This design was run with modified .lib files in place of the original ASAP7 PDK's. Gate delays, capacitances and power were changed (see the excerpt below), so these are not the results of the original ASAP7. The PDK's .lef, .gds and wire RC files are unchanged.

File: src/rtl/mips_wb_pkg.sv
// Shared types and helpers for the MIPS MEM/WB sequencer: FSM states,
// access-size codes, writeback-source selection and alignment/lane helpers.
package mips_wb_pkg;

  typedef enum logic {
    IDLE     = 1'b0,
    MEM_WAIT = 1'b1
  } state_e;

  localparam logic [1:0] SZ_BYTE = 2'b00;
  localparam logic [1:0] SZ_HALF = 2'b01;
  localparam logic [1:0] SZ_WORD = 2'b11;

  typedef enum logic [1:0] {
    WB_ALU  = 2'b00,
    WB_LOAD = 2'b01,
    WB_LUI  = 2'b10,
    WB_LINK = 2'b11
  } wb_src_e;

  function automatic wb_src_e wb_select(input logic link, input logic lui, input logic load);
    if (link) return WB_LINK;
    if (lui)  return WB_LUI;
    if (load) return WB_LOAD;
    return WB_ALU;
  endfunction

  // Size code 2'b10 is handled as a word everywhere.
  function automatic logic is_misaligned(input logic [1:0] size, input logic [1:0] offs);
    case (size)
      SZ_BYTE: return 1'b0;
      SZ_HALF: return offs[0];
      default: return offs != 2'b00;
    endcase
  endfunction

  function automatic logic [3:0] byte_enables(input logic [1:0] size, input logic [1:0] offs);
    case (size)
      SZ_BYTE: return 4'b0001 << offs;
      SZ_HALF: return offs[1] ? 4'b1100 : 4'b0011;
      default: return 4'b1111;
    endcase
  endfunction

endpackage

File: src/rtl/load_filter.sv
// Little-endian load lane select followed by sign or zero extension.
module load_filter
  import mips_wb_pkg::*;
#(
  parameter int NBITS = 32
) (
  input  logic [NBITS-1:0] i_rdata,
  input  logic [1:0]       i_offs,
  input  logic [1:0]       i_size,
  input  logic             i_unsigned,
  output logic [NBITS-1:0] o_data
);

  logic [7:0]  w_byte;
  logic [15:0] w_half;

  assign w_byte = i_rdata[{i_offs, 3'b000} +: 8];
  assign w_half = i_rdata[{i_offs[1], 4'b0000} +: 16];

  always_comb begin
    o_data = i_rdata;
    case (i_size)
      SZ_BYTE: o_data = {{(NBITS-8){~i_unsigned & w_byte[7]}}, w_byte};
      SZ_HALF: o_data = {{(NBITS-16){~i_unsigned & w_half[15]}}, w_half};
      default: o_data = i_rdata;
    endcase
  end

endmodule

File: src/rtl/wb_mem_sequencer.sv
// MEM/WB boundary sequencer: runs data-memory accesses over req/ack, stalls
// upstream while memory is busy and drives a registered register writeback.
module wb_mem_sequencer
  import mips_wb_pkg::*;
#(
  parameter int NBITS       = 32,
  parameter int NREG_BITS   = 5,
  parameter int MEM_TIMEOUT = 16
) (
  input  logic                 i_clk,
  input  logic                 i_reset,
  input  logic                 i_valid,
  input  logic                 i_load,
  input  logic                 i_store,
  input  logic                 i_lui,
  input  logic                 i_link,
  input  logic                 i_reg_write,
  input  logic [NREG_BITS-1:0] i_rd,
  input  logic [NBITS-1:0]     i_alu_result,
  input  logic [NBITS-1:0]     i_extension,
  input  logic [NBITS-1:0]     i_pc8,
  input  logic [NBITS-1:0]     i_store_data,
  input  logic [1:0]           i_mem_size,
  input  logic                 i_mem_unsigned,
  input  logic                 i_mem_ack,
  input  logic [NBITS-1:0]     i_mem_rdata,
  output logic                 o_stall,
  output logic                 o_mem_req,
  output logic                 o_mem_we,
  output logic [NBITS-1:0]     o_mem_addr,
  output logic [NBITS-1:0]     o_mem_wdata,
  output logic [3:0]           o_mem_be,
  output logic                 o_wb_en,
  output logic [NREG_BITS-1:0] o_wb_addr,
  output logic [NBITS-1:0]     o_wb_data,
  output logic                 o_misaligned,
  output logic                 o_mem_timeout
);

  localparam int               CNT_W    = $clog2(MEM_TIMEOUT + 1);
  localparam logic [CNT_W-1:0] CNT_LAST = CNT_W'(MEM_TIMEOUT - 1);

  state_e               r_state, w_next_state;
  logic [CNT_W-1:0]     r_cnt;
  logic                 w_is_mem, w_misaligned, w_wb_write;
  logic                 w_accept, w_start_mem, w_ack_done, w_timeout_hit;
  logic [NBITS-1:0]     w_wdata, w_direct_data, w_load_data, w_mem_wb_data;

  logic                 r_mem_we;
  logic [NBITS-1:0]     r_mem_addr, r_mem_wdata;
  logic [3:0]           r_mem_be;
  logic [1:0]           r_offs, r_size;
  logic                 r_unsigned, r_wb_pending;
  wb_src_e              r_src;
  logic [NREG_BITS-1:0] r_rd;
  logic [NBITS-1:0]     r_pc8, r_ext;
  logic                 r_wb_en, r_misaligned, r_timeout;
  logic [NREG_BITS-1:0] r_wb_addr;
  logic [NBITS-1:0]     r_wb_data;

  assign w_is_mem     = i_load | i_store;
  assign w_misaligned = is_misaligned(i_mem_size, i_alu_result[1:0]);
  assign w_wb_write   = i_reg_write & ~i_store & (i_rd != '0);

  always_ff @(posedge i_clk) begin
    if (i_reset) r_state <= IDLE;
    else         r_state <= w_next_state;
  end

  always_comb begin
    w_next_state  = r_state;
    w_accept      = 1'b0;
    w_start_mem   = 1'b0;
    w_ack_done    = 1'b0;
    w_timeout_hit = 1'b0;
    case (r_state)
      IDLE: begin
        if (i_valid) begin
          w_accept = 1'b1;
          if (w_is_mem && !w_misaligned) begin
            w_start_mem  = 1'b1;
            w_next_state = MEM_WAIT;
          end
        end
      end
      MEM_WAIT: begin
        if (i_mem_ack) begin
          w_ack_done   = 1'b1;
          w_next_state = IDLE;
        end else if (r_cnt == CNT_LAST) begin
          w_timeout_hit = 1'b1;
          w_next_state  = IDLE;
        end
      end
      default: w_next_state = IDLE;
    endcase
  end

  always_comb begin
    w_wdata = i_store_data;
    case (i_mem_size)
      SZ_BYTE: w_wdata = {(NBITS/8){i_store_data[7:0]}};
      SZ_HALF: w_wdata = {(NBITS/16){i_store_data[15:0]}};
      default: w_wdata = i_store_data;
    endcase
  end

  // A non-memory instruction can never select the load path.
  always_comb begin
    w_direct_data = i_alu_result;
    case (wb_select(i_link, i_lui, 1'b0))
      WB_LINK: w_direct_data = i_pc8;
      WB_LUI:  w_direct_data = i_extension;
      default: w_direct_data = i_alu_result;
    endcase
  end

  always_comb begin
    w_mem_wb_data = w_load_data;
    case (r_src)
      WB_LINK: w_mem_wb_data = r_pc8;
      WB_LUI:  w_mem_wb_data = r_ext;
      default: w_mem_wb_data = w_load_data;
    endcase
  end

  load_filter #(.NBITS(NBITS)) u_load_filter (
    .i_rdata    (i_mem_rdata),
    .i_offs     (r_offs),
    .i_size     (r_size),
    .i_unsigned (r_unsigned),
    .o_data     (w_load_data)
  );

  always_ff @(posedge i_clk) begin
    if (i_reset || w_start_mem)                      r_cnt <= '0;
    else if (r_state == MEM_WAIT && !i_mem_ack)      r_cnt <= r_cnt + 1'b1;
  end

  always_ff @(posedge i_clk) begin
    if (i_reset) begin
      r_mem_we     <= 1'b0;
      r_mem_addr   <= '0;
      r_mem_wdata  <= '0;
      r_mem_be     <= '0;
      r_offs       <= '0;
      r_size       <= '0;
      r_unsigned   <= 1'b0;
      r_wb_pending <= 1'b0;
      r_src        <= WB_ALU;
      r_rd         <= '0;
      r_pc8        <= '0;
      r_ext        <= '0;
    end else if (w_start_mem) begin
      r_mem_we     <= i_store;
      r_mem_addr   <= {i_alu_result[NBITS-1:2], 2'b00};
      r_mem_wdata  <= w_wdata;
      r_mem_be     <= i_store ? byte_enables(i_mem_size, i_alu_result[1:0]) : 4'b0000;
      r_offs       <= i_alu_result[1:0];
      r_size       <= i_mem_size;
      r_unsigned   <= i_mem_unsigned;
      r_wb_pending <= w_wb_write;
      r_src        <= wb_select(i_link, i_lui, i_load & ~i_store);
      r_rd         <= i_rd;
      r_pc8        <= i_pc8;
      r_ext        <= i_extension;
    end
  end

  // Writeback address/data only move when a write actually happens.
  always_ff @(posedge i_clk) begin
    if (i_reset) begin
      r_wb_en      <= 1'b0;
      r_wb_addr    <= '0;
      r_wb_data    <= '0;
      r_misaligned <= 1'b0;
      r_timeout    <= 1'b0;
    end else begin
      r_wb_en      <= 1'b0;
      r_misaligned <= w_accept & w_is_mem & w_misaligned;
      r_timeout    <= w_timeout_hit;
      if (w_accept && !w_is_mem && w_wb_write) begin
        r_wb_en   <= 1'b1;
        r_wb_addr <= i_rd;
        r_wb_data <= w_direct_data;
      end
      if (w_ack_done && r_wb_pending) begin
        r_wb_en   <= 1'b1;
        r_wb_addr <= r_rd;
        r_wb_data <= w_mem_wb_data;
      end
    end
  end

  assign o_stall       = (r_state == MEM_WAIT);
  assign o_mem_req     = (r_state == MEM_WAIT);
  assign o_mem_we      = r_mem_we;
  assign o_mem_addr    = r_mem_addr;
  assign o_mem_wdata   = r_mem_wdata;
  assign o_mem_be      = r_mem_be;
  assign o_wb_en       = r_wb_en;
  assign o_wb_addr     = r_wb_addr;
  assign o_wb_data     = r_wb_data;
  assign o_misaligned  = r_misaligned;
  assign o_mem_timeout = r_timeout;

endmodule

File: config.mk
export PLATFORM = asap7
export DESIGN_NAME = wb_mem_sequencer
export DESIGN_NICKNAME = d
export VERILOG_FILES = /design/src/rtl/mips_wb_pkg.sv /design/src/rtl/load_filter.sv /design/src/rtl/wb_mem_sequencer.sv
export SDC_FILE = /design/constraint.sdc
export NUM_CORES = 1
export LEC_CHECK = 0
export BC_NLDM_LIB_FILES = /design/modified/asap7sc7p5t_AO_RVT_FF_nldm_211120.lib /design/modified/asap7sc7p5t_INVBUF_RVT_FF_nldm_220122.lib /design/modified/asap7sc7p5t_OA_RVT_FF_nldm_211120.lib /design/modified/asap7sc7p5t_SIMPLE_RVT_FF_nldm_211120.lib /design/modified/asap7sc7p5t_SEQ_RVT_FF_nldm_220123.lib
export BUFFER_PORTS_ARGS = -buffer_cell BUFx2_ASAP7_75t_R
export CAP_MARGIN = 15
export CORE_UTILIZATION = 61
export CORNER = BC
export CTS_BUF_LIST = BUFx4_ASAP7_75t_R BUFx8_ASAP7_75t_R BUFx16f_ASAP7_75t_R
export CTS_CLUSTER_DIAMETER = 50
export CTS_CLUSTER_SIZE = 14
export DETAILED_ROUTE_END_ITERATION = 8
export HOLD_SLACK_MARGIN = 3.0
export PLACE_DENSITY = 0.92
export SLEW_MARGIN = 40
export SYNTH_ARGS = -nofsm -noshare
export SYNTH_HDL_FRONTEND = slang
export SYNTH_HIERARCHICAL = 1
export SYNTH_MINIMUM_KEEP_SIZE = 0
export SYNTH_SLANG_ARGS = --single-unit
export TNS_END_PERCENT = 30
File: constraint.sdc
# times in ps, capacitances in fF
create_clock -name i_clk -period 310 [get_ports i_clk]
set_input_delay 62 -clock i_clk [delete_from_list [all_inputs] [get_ports i_clk]]
set_output_delay 62 -clock i_clk [all_outputs]
set_load 0.5 [all_outputs]
File: asap7_excerpts/config.mk
# From asap7/config.mk (excerpt)
# The design's config.mk overrides what is set with ?=.
export DONT_USE_CELLS          = *x1p*_ASAP7* *xp*_ASAP7*
export DONT_USE_CELLS          += SDF* ICG*
export IO_PLACER_H             ?= M4
export IO_PLACER_V             ?= M5
export PLACE_DENSITY ?= 0.60
export MIN_ROUTING_LAYER       ?= M2
export MIN_CLK_ROUTING_LAYER   ?= M4
export MAX_ROUTING_LAYER       ?= M7
File: asap7_excerpts/tech.lef
# From asap7/lef/asap7_tech_1x_201209.lef (excerpt)
LAYER M1
  TYPE ROUTING ;
  DIRECTION VERTICAL ;
  PITCH 0.036 ;
  WIDTH 0.018 ;
END M1
LAYER M2
  TYPE ROUTING ;
  DIRECTION HORIZONTAL ;
  WIDTH 0.018 ;
  PITCH 0.045 0.036 ;
END M2
LAYER M3
  TYPE ROUTING ;
  DIRECTION VERTICAL ;
  PITCH 0.036 ;
  WIDTH 0.018 ;
END M3
LAYER M4
  TYPE ROUTING ;
  DIRECTION HORIZONTAL ;
  PITCH 0.048 ;
  WIDTH 0.024 ;
END M4
LAYER M5
  TYPE ROUTING ;
  DIRECTION VERTICAL ;
  PITCH 0.048 ;
  WIDTH 0.024 ;
END M5
LAYER M6
  TYPE ROUTING ;
  DIRECTION HORIZONTAL ;
  PITCH 0.064 ;
  WIDTH 0.032 ;
END M6
LAYER M7
  TYPE ROUTING ;
  DIRECTION VERTICAL ;
  PITCH 0.064 ;
  WIDTH 0.032 ;
  TYPE ROUTING ;
  DIRECTION VERTICAL ;
END M7
# From asap7/lef/asap7sc7p5t_28_R_1x_220121a.lef (excerpt)
SITE asap7sc7p5t
  CLASS CORE ;
  SIZE 0.054 BY 0.270 ;
END asap7sc7p5t
File: asap7_excerpts/setRC.tcl
# From asap7/setRC.tcl (excerpt)
# kohm/um and fF/um, for estimates until the routed wires are extracted.
set_layer_rc -layer M2 -resistance 4.62311E-02 -capacitance 1.84542E-01
set_layer_rc -layer M3 -resistance 3.63251E-02 -capacitance 1.53955E-01
set_layer_rc -layer M4 -resistance 2.03083E-02 -capacitance 1.89434E-01
set_layer_rc -layer M5 -resistance 1.93005E-02 -capacitance 1.71593E-01
set_layer_rc -layer M6 -resistance 1.18619E-02 -capacitance 1.76146E-01
set_layer_rc -layer M7 -resistance 1.25311E-02 -capacitance 1.47030E-01
set_wire_rc -signal -resistance 3.23151E-02 -capacitance 1.73323E-01
set_wire_rc -clock -resistance 5.13971E-02 -capacitance 1.44549E-01
File: asap7_excerpts/modified/cells.lib
/* Modified .lib (not the original ASAP7 values) */
/* Excerpt of the modified library that the flow read. Cells: for some kinds of gate, the type with
   the most instances after synthesis of the first run. Some cells of the worst setup path after
   synthesis of the first run are included. Some of that path's arcs have their delay table, with
   only the index points near the path's slews and loads. Of an arc's conditions, only those that
   set its delay on the path are kept. The other tables are samples, cut to their first index
   points. Units and nominal conditions, the same in each file, are given once. Everything else is
   left out. */
/* /design/modified/asap7sc7p5t_AO_RVT_FF_nldm_211120.lib (modified) */
library (asap7sc7p5t_AO_RVT_FF_nldm_211120) {
  delay_model : table_lookup;
  capacitive_load_unit (1,ff);
  leakage_power_unit : "1pW";
  time_unit : "1ps";
  voltage_unit : "1V";
  nom_voltage : 0.77;
  lu_table_template (delay_template_7x7_x1) {
    variable_1 : input_net_transition;
    variable_2 : total_output_net_capacitance;
  }
  cell (AO21x1_ASAP7_75t_R) {
    area : 0.08748;
    leakage_power () {
      value : 119.742;
    }
    pin (Y) {
      direction : output;
      function : "(A1 * A2) + (B)";
      timing () {
        related_pin : "B";
        timing_sense : positive_unate;
        timing_type : combinational;
        when : "(!A1 * A2)";
        cell_fall (delay_template_7x7_x1) {
          index_1 ("5, 10, 20");
          index_2 ("0.72, 1.44, 2.88");
          values ( \
            "13.0377, 14.9369, 18.2363", \
            "14.0076, 15.9083, 19.1979", \
            "15.8247, 17.7443, 21.0537" \
          );
        }
      }
    }
    pin (A1) {
      direction : input;
      capacitance : 0.415405;
    }
    pin (A2) {
      direction : input;
      capacitance : 0.424896;
    }
    pin (B) {
      direction : input;
      capacitance : 0.42509;
    }
  }
  cell (AO222x2_ASAP7_75t_R) {
    area : 0.17496;
    pin (Y) {
      direction : output;
      function : "(A1 * A2) + (B1 * B2) + (C1 * C2)";
      timing () {
        related_pin : "B1";
        timing_sense : positive_unate;
        timing_type : combinational;
        when : "(A1 * !A2 * B2 * C1 * !C2)";
        cell_fall (delay_template_7x7_x1) {
          index_1 ("5, 10, 20");
          index_2 ("1.44, 2.88");
          values ( \
            "25.7035, 28.3835", \
            "26.6215, 29.321", \
            "28.4434, 31.1446" \
          );
        }
      }
    }
    pin (A1) {
      direction : input;
      capacitance : 0.410046;
    }
    pin (A2) {
      direction : input;
      capacitance : 0.387176;
    }
    pin (B1) {
      direction : input;
      capacitance : 0.407476;
    }
    pin (B2) {
      direction : input;
      capacitance : 0.37638;
    }
    pin (C1) {
      direction : input;
      capacitance : 0.437083;
    }
    pin (C2) {
      direction : input;
      capacitance : 0.408267;
    }
  }
  cell (AO22x1_ASAP7_75t_R) {
    area : 0.13122;
    pin (Y) {
      direction : output;
      function : "(A1 * A2) + (B1 * B2)";
      timing () {
        related_pin : "A1";
        timing_sense : positive_unate;
        timing_type : combinational;
        when : "(A2 * !B1 * B2)";
        cell_fall (delay_template_7x7_x1) {
          index_1 ("5, 10, 20");
          index_2 ("0.72, 1.44, 2.88");
          values ( \
            "15.857, 17.9161, 21.3975", \
            "16.9311, 18.9976, 22.4779", \
            "18.975, 21.0341, 24.5036" \
          );
        }
      }
    }
    pin (A1) {
      direction : input;
      capacitance : 0.278131;
    }
    pin (A2) {
      direction : input;
      capacitance : 0.302232;
    }
    pin (B1) {
      direction : input;
      capacitance : 0.294456;
    }
    pin (B2) {
      direction : input;
      capacitance : 0.312306;
    }
  }
  cell (AO22x2_ASAP7_75t_R) {
    area : 0.1458;
    pin (Y) {
      direction : output;
      function : "(A1 * A2) + (B1 * B2)";
      timing () {
        related_pin : "B1";
        timing_sense : positive_unate;
        timing_type : combinational;
        when : "(!A1 * A2 * B2)";
        cell_fall (delay_template_7x7_x1) {
          index_1 ("5, 10");
          index_2 ("1.44, 2.88, 5.76");
          values ( \
            "16.3905, 18.5867, 22.2047", \
            "17.6221, 19.8179, 23.4462" \
          );
        }
      }
    }
    pin (A1) {
      direction : input;
      capacitance : 0.383712;
    }
    pin (A2) {
      direction : input;
      capacitance : 0.417037;
    }
    pin (B1) {
      direction : input;
      capacitance : 0.408285;
    }
    pin (B2) {
      direction : input;
      capacitance : 0.434673;
    }
  }
}
/* /design/modified/asap7sc7p5t_INVBUF_RVT_FF_nldm_220122.lib (modified) */
library (asap7sc7p5t_INVBUF_RVT_FF_nldm_211120) {
  lu_table_template (delay_template_7x7_x1) {
    variable_1 : input_net_transition;
    variable_2 : total_output_net_capacitance;
  }
  cell (BUFx2_ASAP7_75t_R) {
    area : 0.0729;
    leakage_power () {
      value : 113.072;
    }
    pin (Y) {
      direction : output;
      function : "A";
    }
    pin (A) {
      direction : input;
      capacitance : 0.467404;
    }
  }
  cell (BUFx6f_ASAP7_75t_R) {
    area : 0.1458;
    pin (Y) {
      direction : output;
      function : "A";
      timing () {
        related_pin : "A";
        timing_sense : positive_unate;
        timing_type : combinational;
        cell_fall (delay_template_7x7_x1) {
          index_1 ("5, 10, 20");
          index_2 ("2.88, 5.76");
          values ( \
            "10.0294, 11.432", \
            "11.494, 12.8863", \
            "14.1389, 15.5528" \
          );
        }
      }
    }
    pin (A) {
      direction : input;
      capacitance : 1.07986;
    }
  }
  cell (INVx1_ASAP7_75t_R) {
    area : 0.04374;
    leakage_power () {
      value : 30.6592;
    }
    pin (Y) {
      direction : output;
      function : "!A";
      timing () {
        related_pin : "A";
        timing_sense : negative_unate;
        timing_type : combinational;
        cell_rise (delay_template_7x7_x1) {
          index_1 ("5, 10, 20");
          index_2 ("0.72, 1.44");
          values ( \
            "4.42733, 6.11076", \
            "5.68724, 7.54427", \
            "7.47025, 9.93696" \
          );
        }
      }
    }
    pin (A) {
      direction : input;
      capacitance : 0.499113;
    }
  }
}
/* /design/modified/asap7sc7p5t_OA_RVT_FF_nldm_211120.lib (modified) */
library (asap7sc7p5t_OA_RVT_FF_nldm_211120) {
  lu_table_template (delay_template_7x7_x1) {
    variable_1 : input_net_transition;
    variable_2 : total_output_net_capacitance;
  }
  power_lut_template (power_template_7x7_x1) {
    variable_1 : input_transition_time;
    variable_2 : total_output_net_capacitance;
  }
  cell (OA211x2_ASAP7_75t_R) {
    area : 0.11664;
    leakage_power () {
      value : 151.621;
    }
    pin (Y) {
      direction : output;
      function : "(A1 * B * C) + (A2 * B * C)";
      internal_power () {
        related_pin : "C";
        when : "(!A1 * A2 * B)";
        rise_power (power_template_7x7_x1) {
          index_1 ("5, 10, 20");
          index_2 ("1.44, 2.88, 5.76");
          values ( \
            "0.341038, 0.349954, 0.363676", \
            "0.337875, 0.346489, 0.36033", \
            "0.33395, 0.341227, 0.345471" \
          );
        }
      }
    }
    pin (A1) {
      direction : input;
      capacitance : 0.438344;
    }
    pin (A2) {
      direction : input;
      capacitance : 0.462039;
    }
    pin (B) {
      direction : input;
      capacitance : 0.353984;
    }
    pin (C) {
      direction : input;
      capacitance : 0.362281;
    }
  }
  cell (OA31x2_ASAP7_75t_R) {
    area : 0.2187;
    pin (Y) {
      direction : output;
      function : "(A1 * B1) + (A2 * B1) + (A3 * B1)";
      timing () {
        related_pin : "A2";
        timing_sense : positive_unate;
        timing_type : combinational;
        cell_fall (delay_template_7x7_x1) {
          index_1 ("5, 10");
          index_2 ("1.44, 2.88, 5.76");
          values ( \
            "12.0084, 13.8052, 16.7695", \
            "12.8076, 14.598, 17.5677" \
          );
        }
      }
    }
    pin (A1) {
      direction : input;
      capacitance : 0.791256;
    }
    pin (A2) {
      direction : input;
      capacitance : 0.794744;
    }
    pin (A3) {
      direction : input;
      capacitance : 0.938539;
    }
    pin (B1) {
      direction : input;
      capacitance : 0.450493;
    }
  }
}
/* /design/modified/asap7sc7p5t_SIMPLE_RVT_FF_nldm_211120.lib (modified) */
library (asap7sc7p5t_SIMPLE_RVT_FF_nldm_250407) {
  lu_table_template (delay_template_7x7) {
    variable_1 : input_net_transition;
    variable_2 : total_output_net_capacitance;
  }
  power_lut_template (power_template_7x7) {
    variable_1 : input_transition_time;
    variable_2 : total_output_net_capacitance;
  }
  cell (AND2x2_ASAP7_75t_R) {
    area : 0.08748;
    cell_leakage_power : 154.448;
    leakage_power () {
      value : 154.448;
    }
    pin (Y) {
      direction : output;
      function : "(A * B)";
      timing () {
        related_pin : "A";
        timing_sense : positive_unate;
        timing_type : combinational;
        cell_fall (delay_template_7x7) {
          index_1 ("5, 10");
          index_2 ("1.44, 2.88");
          values ( \
            "12.4227, 14.3179", \
            "13.8514, 15.7467" \
          );
        }
      }
    }
    pin (A) {
      direction : input;
      capacitance : 0.401524;
    }
    pin (B) {
      direction : input;
      capacitance : 0.409678;
    }
  }
  cell (NAND2x1_ASAP7_75t_R) {
    area : 0.08748;
    cell_leakage_power : 86.8971;
    leakage_power () {
      value : 86.8971;
    }
    pin (Y) {
      direction : output;
      function : "(!A) + (!B)";
      timing () {
        related_pin : "A";
        timing_sense : negative_unate;
        timing_type : combinational;
        cell_rise (delay_template_7x7) {
          index_1 ("5, 10, 20");
          index_2 ("0.72, 1.44, 2.88");
          values ( \
            "7.98759, 10.0499, 14.0588", \
            "9.6758, 11.7504, 15.7866", \
            "12.6631, 15.1316, 19.3269" \
          );
        }
      }
      internal_power () {
        related_pin : "B";
        rise_power (power_template_7x7) {
          index_1 ("5, 10, 20");
          index_2 ("0.72, 1.44, 2.88");
          values ( \
            "0.33928, 0.370942, 0.399913", \
            "0.309443, 0.336914, 0.368866", \
            "0.298895, 0.315329, 0.337376" \
          );
        }
      }
    }
    pin (A) {
      direction : input;
      capacitance : 0.917133;
    }
    pin (B) {
      direction : input;
      capacitance : 0.918467;
    }
  }
  cell (NOR2x1_ASAP7_75t_R) {
    area : 0.08748;
    cell_leakage_power : 84.8649;
    leakage_power () {
      value : 84.8649;
    }
    pin (Y) {
      direction : output;
      function : "(!A * !B)";
      timing () {
        related_pin : "A";
        timing_sense : negative_unate;
        timing_type : combinational;
        cell_rise (delay_template_7x7) {
          index_1 ("5, 10, 20");
          index_2 ("0.72, 1.44");
          values ( \
            "6.38392, 8.16131", \
            "7.53061, 9.36473", \
            "9.00791, 11.1947" \
          );
        }
      }
    }
    pin (A) {
      direction : input;
      capacitance : 0.838869;
    }
    pin (B) {
      direction : input;
      capacitance : 0.850226;
    }
  }
  cell (OR2x2_ASAP7_75t_R) {
    area : 0.08748;
    cell_leakage_power : 119.615;
    leakage_power () {
      value : 119.615;
    }
    pin (Y) {
      direction : output;
      function : "(A) + (B)";
      timing () {
        related_pin : "A";
        timing_sense : positive_unate;
        timing_type : combinational;
        cell_rise (delay_template_7x7) {
          index_1 ("5, 10, 20");
          index_2 ("1.44, 2.88");
          values ( \
            "12.4268, 14.4759", \
            "13.7846, 15.8284", \
            "16.3437, 18.3875" \
          );
        }
      }
    }
    pin (A) {
      direction : input;
      capacitance : 0.574119;
    }
    pin (B) {
      direction : input;
      capacitance : 0.572042;
    }
  }
  cell (TIELOx1_ASAP7_75t_R) {
    area : 0.04374;
    cell_leakage_power : 2.31092;
    leakage_power () {
      value : 2.31092;
    }
    pin (L) {
      direction : output;
      function : "0";
    }
  }
  cell (XNOR2x2_ASAP7_75t_R) {
    area : 0.16038;
    cell_leakage_power : 148.19;
    leakage_power () {
      value : 148.19;
    }
    pin (Y) {
      direction : output;
      function : "(A * B) + (!A * !B)";
      timing () {
        related_pin : "A";
        timing_sense : non_unate;
        timing_type : combinational;
        cell_rise (delay_template_7x7) {
          index_1 ("5, 10");
          index_2 ("1.44, 2.88");
          values ( \
            "15.3441, 17.022", \
            "16.1991, 17.881" \
          );
        }
      }
    }
    pin (A) {
      direction : input;
      capacitance : 0.746746;
    }
    pin (B) {
      direction : input;
      capacitance : 0.699895;
    }
  }
}
/* /design/modified/asap7sc7p5t_SEQ_RVT_FF_nldm_220123.lib (modified) */
library (asap7sc7p5t_SEQ_RVT_FF_nldm_220123) {
  lu_table_template (delay_template_7x7) {
    variable_1 : input_net_transition;
    variable_2 : total_output_net_capacitance;
  }
  power_lut_template (passive_power_template_7x1) {
    variable_1 : input_transition_time;
  }
  cell (DFFHQNx1_ASAP7_75t_R) {
    area : 0.2916;
    leakage_power () {
      value : 239.61;
    }
    pin (QN) {
      direction : output;
      function : "IQN";
      timing () {
        related_pin : "CLK";
        timing_sense : non_unate;
        timing_type : rising_edge;
        cell_rise (delay_template_7x7) {
          index_1 ("5, 10, 20");
          index_2 ("0.72, 1.44");
          values ( \
            "39.4932, 43.3909", \
            "41.3335, 45.1846", \
            "44.3333, 48.2332" \
          );
        }
      }
    }
    pin (CLK) {
      direction : input;
      capacitance : 0.50113;
      internal_power () {
        when : "(!D * !QN)";
        fall_power (passive_power_template_7x1) {
          index_1 ("5, 10, 20");
          values ( \
            "1.02921, 1.0209, 1.01351" \
          );
        }
      }
    }
    pin (D) {
      direction : input;
      capacitance : 0.596496;
    }
    ff (IQN,IQNN) {
      clocked_on : "CLK";
      next_state : "!D";
    }
  }
}
# results with the modified .lib
* Cells and area after synthesis of the first run, for the excerpt's cell types
** Cells by type
- DFFHQNx1 :: count 190, total area 55.404 um2
- INVx1 :: count 188, total area 8.223 um2
- OA211x2 :: count 171, total area 19.945 um2
- NAND2x1 :: count 152, total area 13.297 um2
- BUFx2 :: count 139, total area 10.133 um2
- AND2x2 :: count 74, total area 6.474 um2
- AO21x1 :: count 72, total area 6.299 um2
- OA31x2 :: count 64, total area 13.997 um2
- OR2x2 :: count 36, total area 3.149 um2
- AO22x1 :: count 34, total area 4.461 um2
- BUFx6f :: count 26, total area 3.791 um2
- AO222x2 :: count 12, total area 2.100 um2
- NOR2x1 :: count 8, total area 0.700 um2
- XNOR2x2 :: count 2, total area 0.321 um2
- AO22x2 :: count 1, total area 0.146 um2
- TIELOx1 :: count 1, total area 0.044 um2
- other types (21) :: count 224, total area 24.072 um2
- total :: count 1394, total area 172.554 um2

* Worst setup path after synthesis of the first run, arc by arc
No wires, ideal clock.
** Launch
- Path kind :: input port to flip-flop
- Arrival at the input port :: 62.0 ps
** Arcs
- AND2x2 :: timing arc A to Y, transitions fall to fall, slew at the input 0.0 ps, fanout 1, load 0.43 fF, arc delay 9.7 ps, output arrival 71.7 ps
- AO21x1 :: timing arc B to Y, transitions fall to fall, slew at the input 4.1 ps, fanout 2, load 0.83 fF, arc delay 13.1 ps, output arrival 84.8 ps
- AO22x2 :: timing arc B1 to Y, transitions fall to fall, slew at the input 6.7 ps, fanout 7, load 3.52 fF, arc delay 19.8 ps, output arrival 104.6 ps
- BUFx6f :: timing arc A to Y, transitions fall to fall, slew at the input 11.7 ps, fanout 10, load 4.97 fF, arc delay 13.0 ps, output arrival 117.6 ps
- AO222x2 :: timing arc B1 to Y, transitions fall to fall, slew at the input 6.6 ps, fanout 1, load 1.08 fF, arc delay 25.3 ps, output arrival 142.9 ps
- BUFx6f :: timing arc A to Y, transitions fall to fall, slew at the input 9.0 ps, fanout 1, load 0.28 fF, arc delay 9.9 ps, output arrival 152.8 ps
- AO22x1 :: timing arc A1 to Y, transitions fall to fall, slew at the input 3.1 ps, fanout 1, load 0.79 fF, arc delay 15.7 ps, output arrival 168.5 ps
- OA31x2 :: timing arc A2 to Y, transitions fall to fall, slew at the input 7.5 ps, fanout 1, load 0.59 fF, arc delay 11.3 ps, output arrival 179.8 ps
** At the end point
- Arrival :: 179.8 ps
- Data required time :: 302.8 ps
- Path slack :: 122.9 ps

# results with the modified .lib
==> results of run 1 <==
## per-layer routing
layer | track usage, % | part of all wire (%)
M2 | 28.9 | 33
M3 | 25.8 | 47
M4 | 5.20 | 15
M5 | 4.30 | 4.7
M6 | 0 | 0
M7 | 0 | 0
## through the flow
| stage | power, mW | util [%] | instance area [um2] | worst slack (ps) |
|---|---|---|---|---|
| 6_report | 3.28 | 67.1 | 185 | 87.1 |
| 5_1_grt | 3.34 | 67.1 | 185 | 81.3 |
| 4_1_cts | 3.28 | 67.1 | 185 | 86.7 |
| 3_5_place_dp | 2.11 | 64.2 | 177 | 64.0 |
| 3_3_place_gp | 2.10 | 64.2 | 177 | 68.6 |
| 2_1_floorplan | 2.09 | - | 173 | 123 |
## final cells by class
| class | instances | area, um2 | area share, % |
|---|---|---|---|
| multi-input combinational | 758 | 86.6 | 46.8 |
| clock buffer | 18 | 5.55 | 3.00 |
| sequential | 190 | 55.4 | 29.9 |
| inverter | 190 | 8.40 | 4.54 |
| tie | 2 | 0.0875 | 0.0473 |
| clock inverter | 14 | 2.54 | 1.37 |
| tap | 122 | 3.56 | 1.92 |
| timing repair buffer | 305 | 22.9 | 12.4 |
## registers in the layout, summed over array words and instances, names as in the netlist, 2 cells and up
signal,count
r_pc8,32
r_size,2
r_rd,5
r_cnt,5
r_ext,32
r_offs,2
o_wb_data,32
r_src,2
o_mem_be,4
o_mem_addr,30
o_wb_addr,5
o_mem_wdata,32
## cells by family (layout without fill, tap and decap cells)
family,after synthesis,count (layout),synth area share [%]
DFF,190,190,32.1
buffers and inverters,445,527,17.7
AOI/OAI and AO/OA,451,451,34.3
and+or+nand+nor,304,304,15.6
xor gates and xnor gates,3,3,0.279
other,1,2,0.0253
## worst reg2reg max path, stage by stage (launching register included)
cell,delay (ps)
DFFHQNx1,63
INVx2,21
AND3x1,47
NOR2x1,24
BUFx3,28
OA31x2,31
## power breakdown
part	internal, mW	total [mW]	switching [mW]	leakage [nW]
clock network	0.803	1.20	0.396	8.55
registers	1.43	1.46	0.0284	49.3
logic	0.405	0.623	0.218	105
## worst max path at each step
stage                                      end  slack [ps]                 start
floorplan           o_wb_data[14]$_SDFFE_PP0P_         123       i_mem_rdata[31]
global placement         r_cnt[2]$_SDFFE_PP0P_          69         i_mem_size[1]
detailed placement       o_mem_we$_SDFFE_PP0P_          64         i_mem_size[1]
CTS                                  o_mem_req          87  o_mem_req$_SDFF_PP0_
global route                           o_stall          81  o_mem_req$_SDFF_PP0_
finish                               o_mem_req          87  o_mem_req$_SDFF_PP0_
## placed cells by master (no fill, tap or decap), types with 9 or more instances in the layout
cell type	count
BUFx16f	17
OA21x2	35
AO22x1	34
OA31x2	64
AO21x1	72
AOI21x1	23
OR2x2	36
INVx1	188
NAND2x1	152
AND3x1	9
DFFHQNx1	190
AND2x2	74
OA211x2	171
BUFx2	285
AO222x2	12
BUFx3	13
==> impl_metrics.yaml, run 1 <==
outcome:
  outcome: "completed"
hold_path:
  holdPathStages: 2
  hp-start: "i_alu_result[1]"
  min_path_type: "input port to flip-flop"
  hold_end: "o_mem_be[0]$_SDFFE_PP0P_"
timing:
  hold_violations: 0
  tns_ps: 0
  fmax_mhz: 4490
  worst_pin_slew_ps: 141
  period_share_pct: 71.9
  fin_crit_ps: 223
  setup_viol: 0
  relSlewSlack_pct: 55.8
  fin_skew_ps: 4.44
  rsz0062_at_grt: "no"
  fin_hold_ws_ps: 9.15
  slew_viol_final: 0
routing:
  wl_per_cell_um: 2.45
  antenna_left: 0
  drc_errors: 0
  drt-m2-wl_um: 1290
  routed-via-count: 12700
  m3WireLength_um: 1850
  first_pass_iters: 4
  drt_iter0_markers: 311
  wl_m4_um: 601
  routed_wirelength_um: 3920
  vias_per_cell: 7.93
synthesis:
  synth_top_area_share_pct: 32.1
  synth_area_leader_cell: "DFFHQNx1"
  synth-seq-cells: 190
  synthDistinctLibCells: 37
  yosysMostFrequentCell: "DFFHQNx1"
  ys_top_cells_by_count: "DFFHQNx1, INVx1, OA211x2"
  ys_top_cells_by_area: "DFFHQNx1, OA211x2, OA31x2, NAND2x1, BUFx2"
  postSynth.asyncResetShare_pct: 0
  syn_area_um2: 173
  synth_flop_cell: "DFFHQNx1"
  syn_inst: 1394
  ys_warn_count: 33
  avgSynthCellArea_um2: 0.124
  ys_seq_area_share_pct: 32.1
worst_setup_path:
  start_kind: "flip-flop"
  cp_cell_sequence: "INVx2 -> BUFx2"
  slowest_stage: "DFFHQNx1"
  cpLargestDelayFamily: "flip-flops"
  cp.required_ps: 248
  r2r_cells: 5
  critPathMaxStageDelay_ps: 65
  reg2reg_from: "o_mem_req$_SDFF_PP0_"
  cp_num_cells: 2
  path_buf_inv: 2
  cp_max_fo: 11
  end_kind: "primary output"
  rr_endpoint: "o_wb_data[27]$_SDFFE_PP0P_"
  worstSetupPathType: "flip-flop to primary output"
  reg2reg_slack_ps: 89
  arrival_ps: 161
finish:
  finalNonFillerCells: 1599
  layout.nets: 1641
  drive_gt1_share_pct: 50.2
  fillers: 1208
  diodes: 0
  area_growth_pct: 7.28
die:
  initial_core_util_pct: 62.6
  die_area_um2: 354
  core_um2: 276
  num_rows: 61
  io_pins: 288
  die_w_um: 18.8
  dieHeight_um: 18.8
job:
  cap_violations: 0
pwr:
  irDropWorstVdd_mv: 7.04
  power_density_nw_per_um2: 17700
  p_leak_nw: 163
clocking:
  cts_max_level: 4
  cts_tree: "done"
  cts_buffer_depth: 2
  insertion_delay_ps: 61
  clk_pin_slew_worst_paths_ps: 10
  cts_resized: 0
  cts-hold-fix-buffers: 0
  post-cts-setup-buffers: 0
  clock-root-buffer: "BUFx4"
  clkSinkCount: 190
  cts_buffers: 17
place:
  numPortBuffers: 285
  placed_cells: 1567
  routabilityCongestion: 0.628
  dp_hpwl_um: 2820
grt:
  grt-ovfl-total: 0
  grt_pass1_vias: 11800
  grt_max_degree: 76
  grt_pass1_wl_um: 6060
  gr-usage-all-layers_pct: 13.1
Note: power is estimated with default switching activity, not from simulation.
==> run 2: changes to the inputs <==
--- a/config.mk
+++ b/config.mk
@@ -8,14 +8,14 @@
 export BC_NLDM_LIB_FILES = /design/modified/asap7sc7p5t_AO_RVT_FF_nldm_211120.lib /design/modified/asap7sc7p5t_INVBUF_RVT_FF_nldm_220122.lib /design/modified/asap7sc7p5t_OA_RVT_FF_nldm_211120.lib /design/modified/asap7sc7p5t_SIMPLE_RVT_FF_nldm_211120.lib /design/modified/asap7sc7p5t_SEQ_RVT_FF_nldm_220123.lib
 export BUFFER_PORTS_ARGS = -buffer_cell BUFx2_ASAP7_75t_R
 export CAP_MARGIN = 15
-export CORE_UTILIZATION = 61
+export CORE_UTILIZATION = 56
 export CORNER = BC
 export CTS_BUF_LIST = BUFx4_ASAP7_75t_R BUFx8_ASAP7_75t_R BUFx16f_ASAP7_75t_R
 export CTS_CLUSTER_DIAMETER = 50
 export CTS_CLUSTER_SIZE = 14
 export DETAILED_ROUTE_END_ITERATION = 8
 export HOLD_SLACK_MARGIN = 3.0
-export PLACE_DENSITY = 0.92
+export PLACE_DENSITY = 0.85
 export SLEW_MARGIN = 40
 export SYNTH_ARGS = -nofsm -noshare
 export SYNTH_HDL_FRONTEND = slang
==> constraint.sdc (replaced) <==
# times in ps, capacitances in fF
create_clock -name i_clk -period 210 [get_ports i_clk]
set_input_delay 42 -clock i_clk [delete_from_list [all_inputs] [get_ports i_clk]]
set_output_delay 42 -clock i_clk [all_outputs]
set_load 0.5 [all_outputs]
# results with the modified .lib
==> impl_metrics.yaml, run 2 (synthesis results as in run 1) <==
outcome:
  outcome: "completed"
routing:
  antenna_left: 0
  vias_per_cell: 7.64
  routed_wirelength_um: 4350
  drt_iter0_markers: 354
  first_pass_iters: 4
  routed-via-count: 13900
  wl_per_cell_um: 2.39
  drc_errors: 0
pwr:
  irDropWorstVdd_mv: 12.1
  power.total_mw: 5.04
  p_leak_nw: 178
  power_density_nw_per_um2: 24800
die:
  io_pins: 288
  num_rows: 64
  initial_core_util_pct: 57.1
  die_area_um2: 382
  core_um2: 302
  dieHeight_um: 19.6
  die_w_um: 19.6
finish:
  area_growth_pct: 17.8
  diodes: 0
  drive_gt1_share_pct: 56.6
  finalNonFillerCells: 1823
  fillers: 1263
  final_cell_mix: "BUFx2, DFFHQNx1, INVx1, OA211x2, NAND2x1"
  final_common_cell: "BUFx2"
  multi_input_comb_area_um2: 86.6
  regArea_um2: 55.4
  layout.nets: 1859
timing:
  slew_viol_final: 0
  rsz0062_at_grt: "no"
  hold_violations: 0
  fmax_mhz: 4930
  relSlewSlack_pct: 72.3
  fin_hold_ws_ps: 5.28
  period_share_pct: 96.5
  tns_ps: 0
  setup_viol: 0
  worst_pin_slew_ps: 88.6
  fin_skew_ps: 4.39
  fin_crit_ps: 203
worst_setup_path:
  path_buf_inv: 2
  worstSetupPathType: "flip-flop to primary output"
  r2r_cells: 7
  crit_path_start: "o_mem_req$_SDFF_PP0_"
  critPathMaxStageDelay_ps: 63
  arrival_ps: 161
  crit_path_end: "o_stall"
  cp_num_cells: 2
  reg2reg_slack_ps: 13
  cpLargestDelayFamily: "flip-flops"
  cp_cell_sequence: "INVx2 -> BUFx2"
  rr_endpoint: "o_mem_wdata[19]$_SDFFE_PP0P_"
  end_kind: "primary output"
  reg2reg_from: "o_mem_req$_SDFF_PP0_"
  start_kind: "flip-flop"
  cp_max_fo: 11
  slowest_stage: "DFFHQNx1"
  cp.required_ps: 168
job:
  cap_violations: 0
place:
  dp_hpwl_um: 2920
  routabilityCongestion: 0.615
  numPortBuffers: 285
  placed_cells: 1592
clocking:
  clkSinkCount: 190
  cts_buffers: 17
  cts_resized: 0
  cts-hold-fix-buffers: 179
  cts_tree: "done"
  clk_pin_slew_worst_paths_ps: 11
  post-cts-setup-buffers: 0
  clock-root-buffer: "BUFx4"
  insertion_delay_ps: 63
  cts_buffer_depth: 2
  cts_max_level: 4
grt:
  grt_max_degree: 65
  grt_pass1_vias: 12900
  grt.busiest_layer: "M2"
  grtUsagem3_pct: 26.9
  grt_util_m2_pct: 28.9
  grt-ovfl-total: 0
  gr-usage-all-layers_pct: 13.5
  grt_pass1_wl_um: 6650
  m4_usage_pct: 5.97
hold_path:
  min_path_type: "input port to flip-flop"
  hp-start: "i_alu_result[8]"
  holdPathStages: 3
==> run 2: tightest hold or removal path, cell delays in order <==
cell     delay (ps)
BUFx2             9
OR2x2            13
OA211x2          16
==> run 2: how the worst min path moves through the flow <==
stage / endpoint / slack, ps
after floorplan: o_mem_be[0]$_SDFFE_PP0P_ / 35
after global placement: o_mem_we$_SDFFE_PP0P_ / 36
after detailed placement: o_mem_be[3]$_SDFFE_PP0P_ / 36
after CTS: r_pc8[27]$_SDFFE_PP0P_ / 3
after global routing: r_pc8[23]$_SDFFE_PP0P_ / 3
final: o_mem_addr[8]$_SDFFE_PP0P_ / 5
==> run 2: final cells by class <==
type	count	share of cell area, %
Clock buffer	18	2.73
Clock inverter	14	2.04
Inverter	190	4.13
Multi-Input combinational cell	758	42.6
Sequential cell	190	27.3
Tap cell	128	1.84
Tie cell	2	0.0430
Timing Repair Buffer	523	19.4
==> run 2: metrics by stage <==
step | instance area, um2 | util [%] | setup WS (ps)
final | 203 | 67.2 | 7.35
after global routing | 203 | 67.2 | 2.39
after CTS | 202 | 66.8 | 6.48
after detailed placement | 179 | 59.2 | 21.3
after global placement | 179 | 59.2 | 22.6
after floorplan | 173 | - | 28.3
==> run 2: power by group <==
part,internal [mW],switching [mW],leakage [nW]
logic,0.697,0.351,120
registers,2.11,0.0427,49.3
clock network,1.21,0.626,8.83
==> run 2: layer usage <==
metal,share of wire (%),vias up,wire length (um)
M1,-,5178,-
M2,33,7334,1420
M3,48,1228,2090
M4,15,186,649
M5,4.5,2,194
M6,0,2,0
M7,0.046,-,2
==> run 3: changes to the inputs <==
--- a/config.mk
+++ b/config.mk
@@ -8,6 +8,7 @@
 export BC_NLDM_LIB_FILES = /design/modified/asap7sc7p5t_AO_RVT_FF_nldm_211120.lib /design/modified/asap7sc7p5t_INVBUF_RVT_FF_nldm_220122.lib /design/modified/asap7sc7p5t_OA_RVT_FF_nldm_211120.lib /design/modified/asap7sc7p5t_SIMPLE_RVT_FF_nldm_211120.lib /design/modified/asap7sc7p5t_SEQ_RVT_FF_nldm_220123.lib
 export BUFFER_PORTS_ARGS = -buffer_cell BUFx2_ASAP7_75t_R
 export CAP_MARGIN = 15
+export CORE_ASPECT_RATIO = 0.75
 export CORE_UTILIZATION = 56
 export CORNER = BC
 export CTS_BUF_LIST = BUFx4_ASAP7_75t_R BUFx8_ASAP7_75t_R BUFx16f_ASAP7_75t_R
# results with the modified .lib
==> impl_metrics.yaml, run 3 (synthesis results as in run 1) <==
place:
  dp_hpwl_um: 3010
  place_ws_ps: 15.8
  routabilityCongestion: 0.624
  dpl_cell_area_um2: 179
  placed_cells: 1583
  numPortBuffers: 285
die:
  die_w_um: 22.3
  initial_core_util_pct: 56.5
  num_rows: 56
  io_pins: 288
  die_area_um2: 383
  core_um2: 305
  dieHeight_um: 17.2
routing:
  routed.top_layer: "M5"
  drc_errors: 0
  antenna_left: 0
  wl_per_cell_um: 2.38
  m3WireLength_um: 2010
  wl_m4_um: 582
  drt-m2-wl_um: 1500
  drt_iter0_markers: 352
  first_pass_iters: 4
  routed_wirelength_um: 4340
  vias_per_cell: 7.54
  routed-via-count: 13800
timing:
  fin_hold_ws_ps: 6.20
  setup_viol: 0
  rsz0062_at_grt: "no"
  fin_skew_ps: 5.59
  tns_ps: 0
  layout_setup_ws_ps: 13.4
  hold_violations: 0
  worst_pin_slew_ps: 102
  relSlewSlack_pct: 68.3
  fmax_mhz: 5090
  period_share_pct: 93.6
  slew_viol_final: 0
  fin_crit_ps: 197
pwr:
  power.total_mw: 5.07
  power_density_nw_per_um2: 25000
  p_leak_nw: 179
  irDropWorstVdd_mv: 12.9
grt:
  grt_pass1_vias: 12600
  grt_pass1_wl_um: 6540
  gr-usage-all-layers_pct: 13.2
  grt-ovfl-total: 0
  grt_max_degree: 55
worst_setup_path:
  cp_cell_sequence: "INVx1 -> AND2x2 -> AO21x1 -> AO22x2 -> AO222x2 -> AO22x1 -> OA31x2"
  cpLargestDelayFamily: "compound AO/OA/AOI/OAI gates"
  cp_max_fo: 25
  start_kind: "flip-flop"
  end_kind: "flip-flop"
  worstSetupPathType: "flip-flop to flip-flop"
  critPathMaxStageDelay_ps: 41
  slowest_stage: "DFFHQNx1"
  cp.required_ps: 265
  arrival_ps: 252
  path_buf_inv: 1
finish:
  finalNonFillerCells: 1826
  multi_input_comb_area_um2: 86.6
  drive_gt1_share_pct: 57.1
  fillers: 1337
  area_growth_pct: 17.6
  layout.nets: 1878
  diodes: 0
  final_common_cell: "BUFx2"
  finish.instance_area_um2: 203
  regArea_um2: 55.4
  final_cell_mix: "BUFx2, DFFHQNx1, INVx1, OA211x2, NAND2x1"
  final_util_pct: 66.4
clocking:
  cts_buffer_depth: 2
  cts-hold-fix-buffers: 191
  cts_buffers: 17
  insertion_delay_ps: 64
  clkSinkCount: 190
  cts_max_level: 4
  cts_tree: "done"
  clock-root-buffer: "BUFx4"
  post-cts-setup-buffers: 0
  clk_pin_slew_worst_paths_ps: 11
  cts_resized: 0
outcome:
  outcome: "completed"
job:
  cap_violations: 0
hold_path:
  min_path_type: "input port to flip-flop"
run 3: path summary, 6_finish.rpt:
path,start,endpoint,slack [ps],cells after the start
max,r_offs[1]$_SDFFE_PP0P_,o_wb_data[14]$_SDFFE_PP0P_,13,7
min,i_alu_result[4],o_mem_addr[4]$_SDFFE_PP0P_,6,3
max reg2reg,r_offs[1]$_SDFFE_PP0P_,o_wb_data[14]$_SDFFE_PP0P_,13,7
min reg2reg,o_mem_be[2]$_SDFFE_PP0P_,o_mem_be[2]$_SDFFE_PP0P_,36,1
run 3: tightest hold or removal path: cells and delay by family:
| family | cells | cell delay (ps) |
|---|---|---|
| AO/OA/AOI/OAI | 1 | 16 |
| AND/OR/NAND/NOR | 1 | 13 |
| buffers and inverters | 1 | 10 |
run 3: cell type report:
cell class,instances,share of cell area [%]
tap,112,1.61
sequential,190,27.3
clock inverter,12,1.06
timing repair buffer,542,20.1
clock buffer,20,3.05
multi-input combinational,758,42.7
tie,2,0.0431
inverter,190,4.14
run 3: layer usage:
layer / vias to the layer above / GRT usage [%]
M1: 5216 / -
M7: - / 0
M5: 0 / 4.56
M3: 1187 / 25.1
M6: 0 / 0
M2: 7111 / 30.4
M4: 246 / 4.91
run 3: power by group:
group | switching (mW) | total, mW | internal, mW
combinational | 0.352 | 1.06 | 0.708
sequential | 0.0412 | 2.15 | 2.11
clock | 0.578 | 1.86 | 1.28
total | 0.972 | 5.07 | 4.10
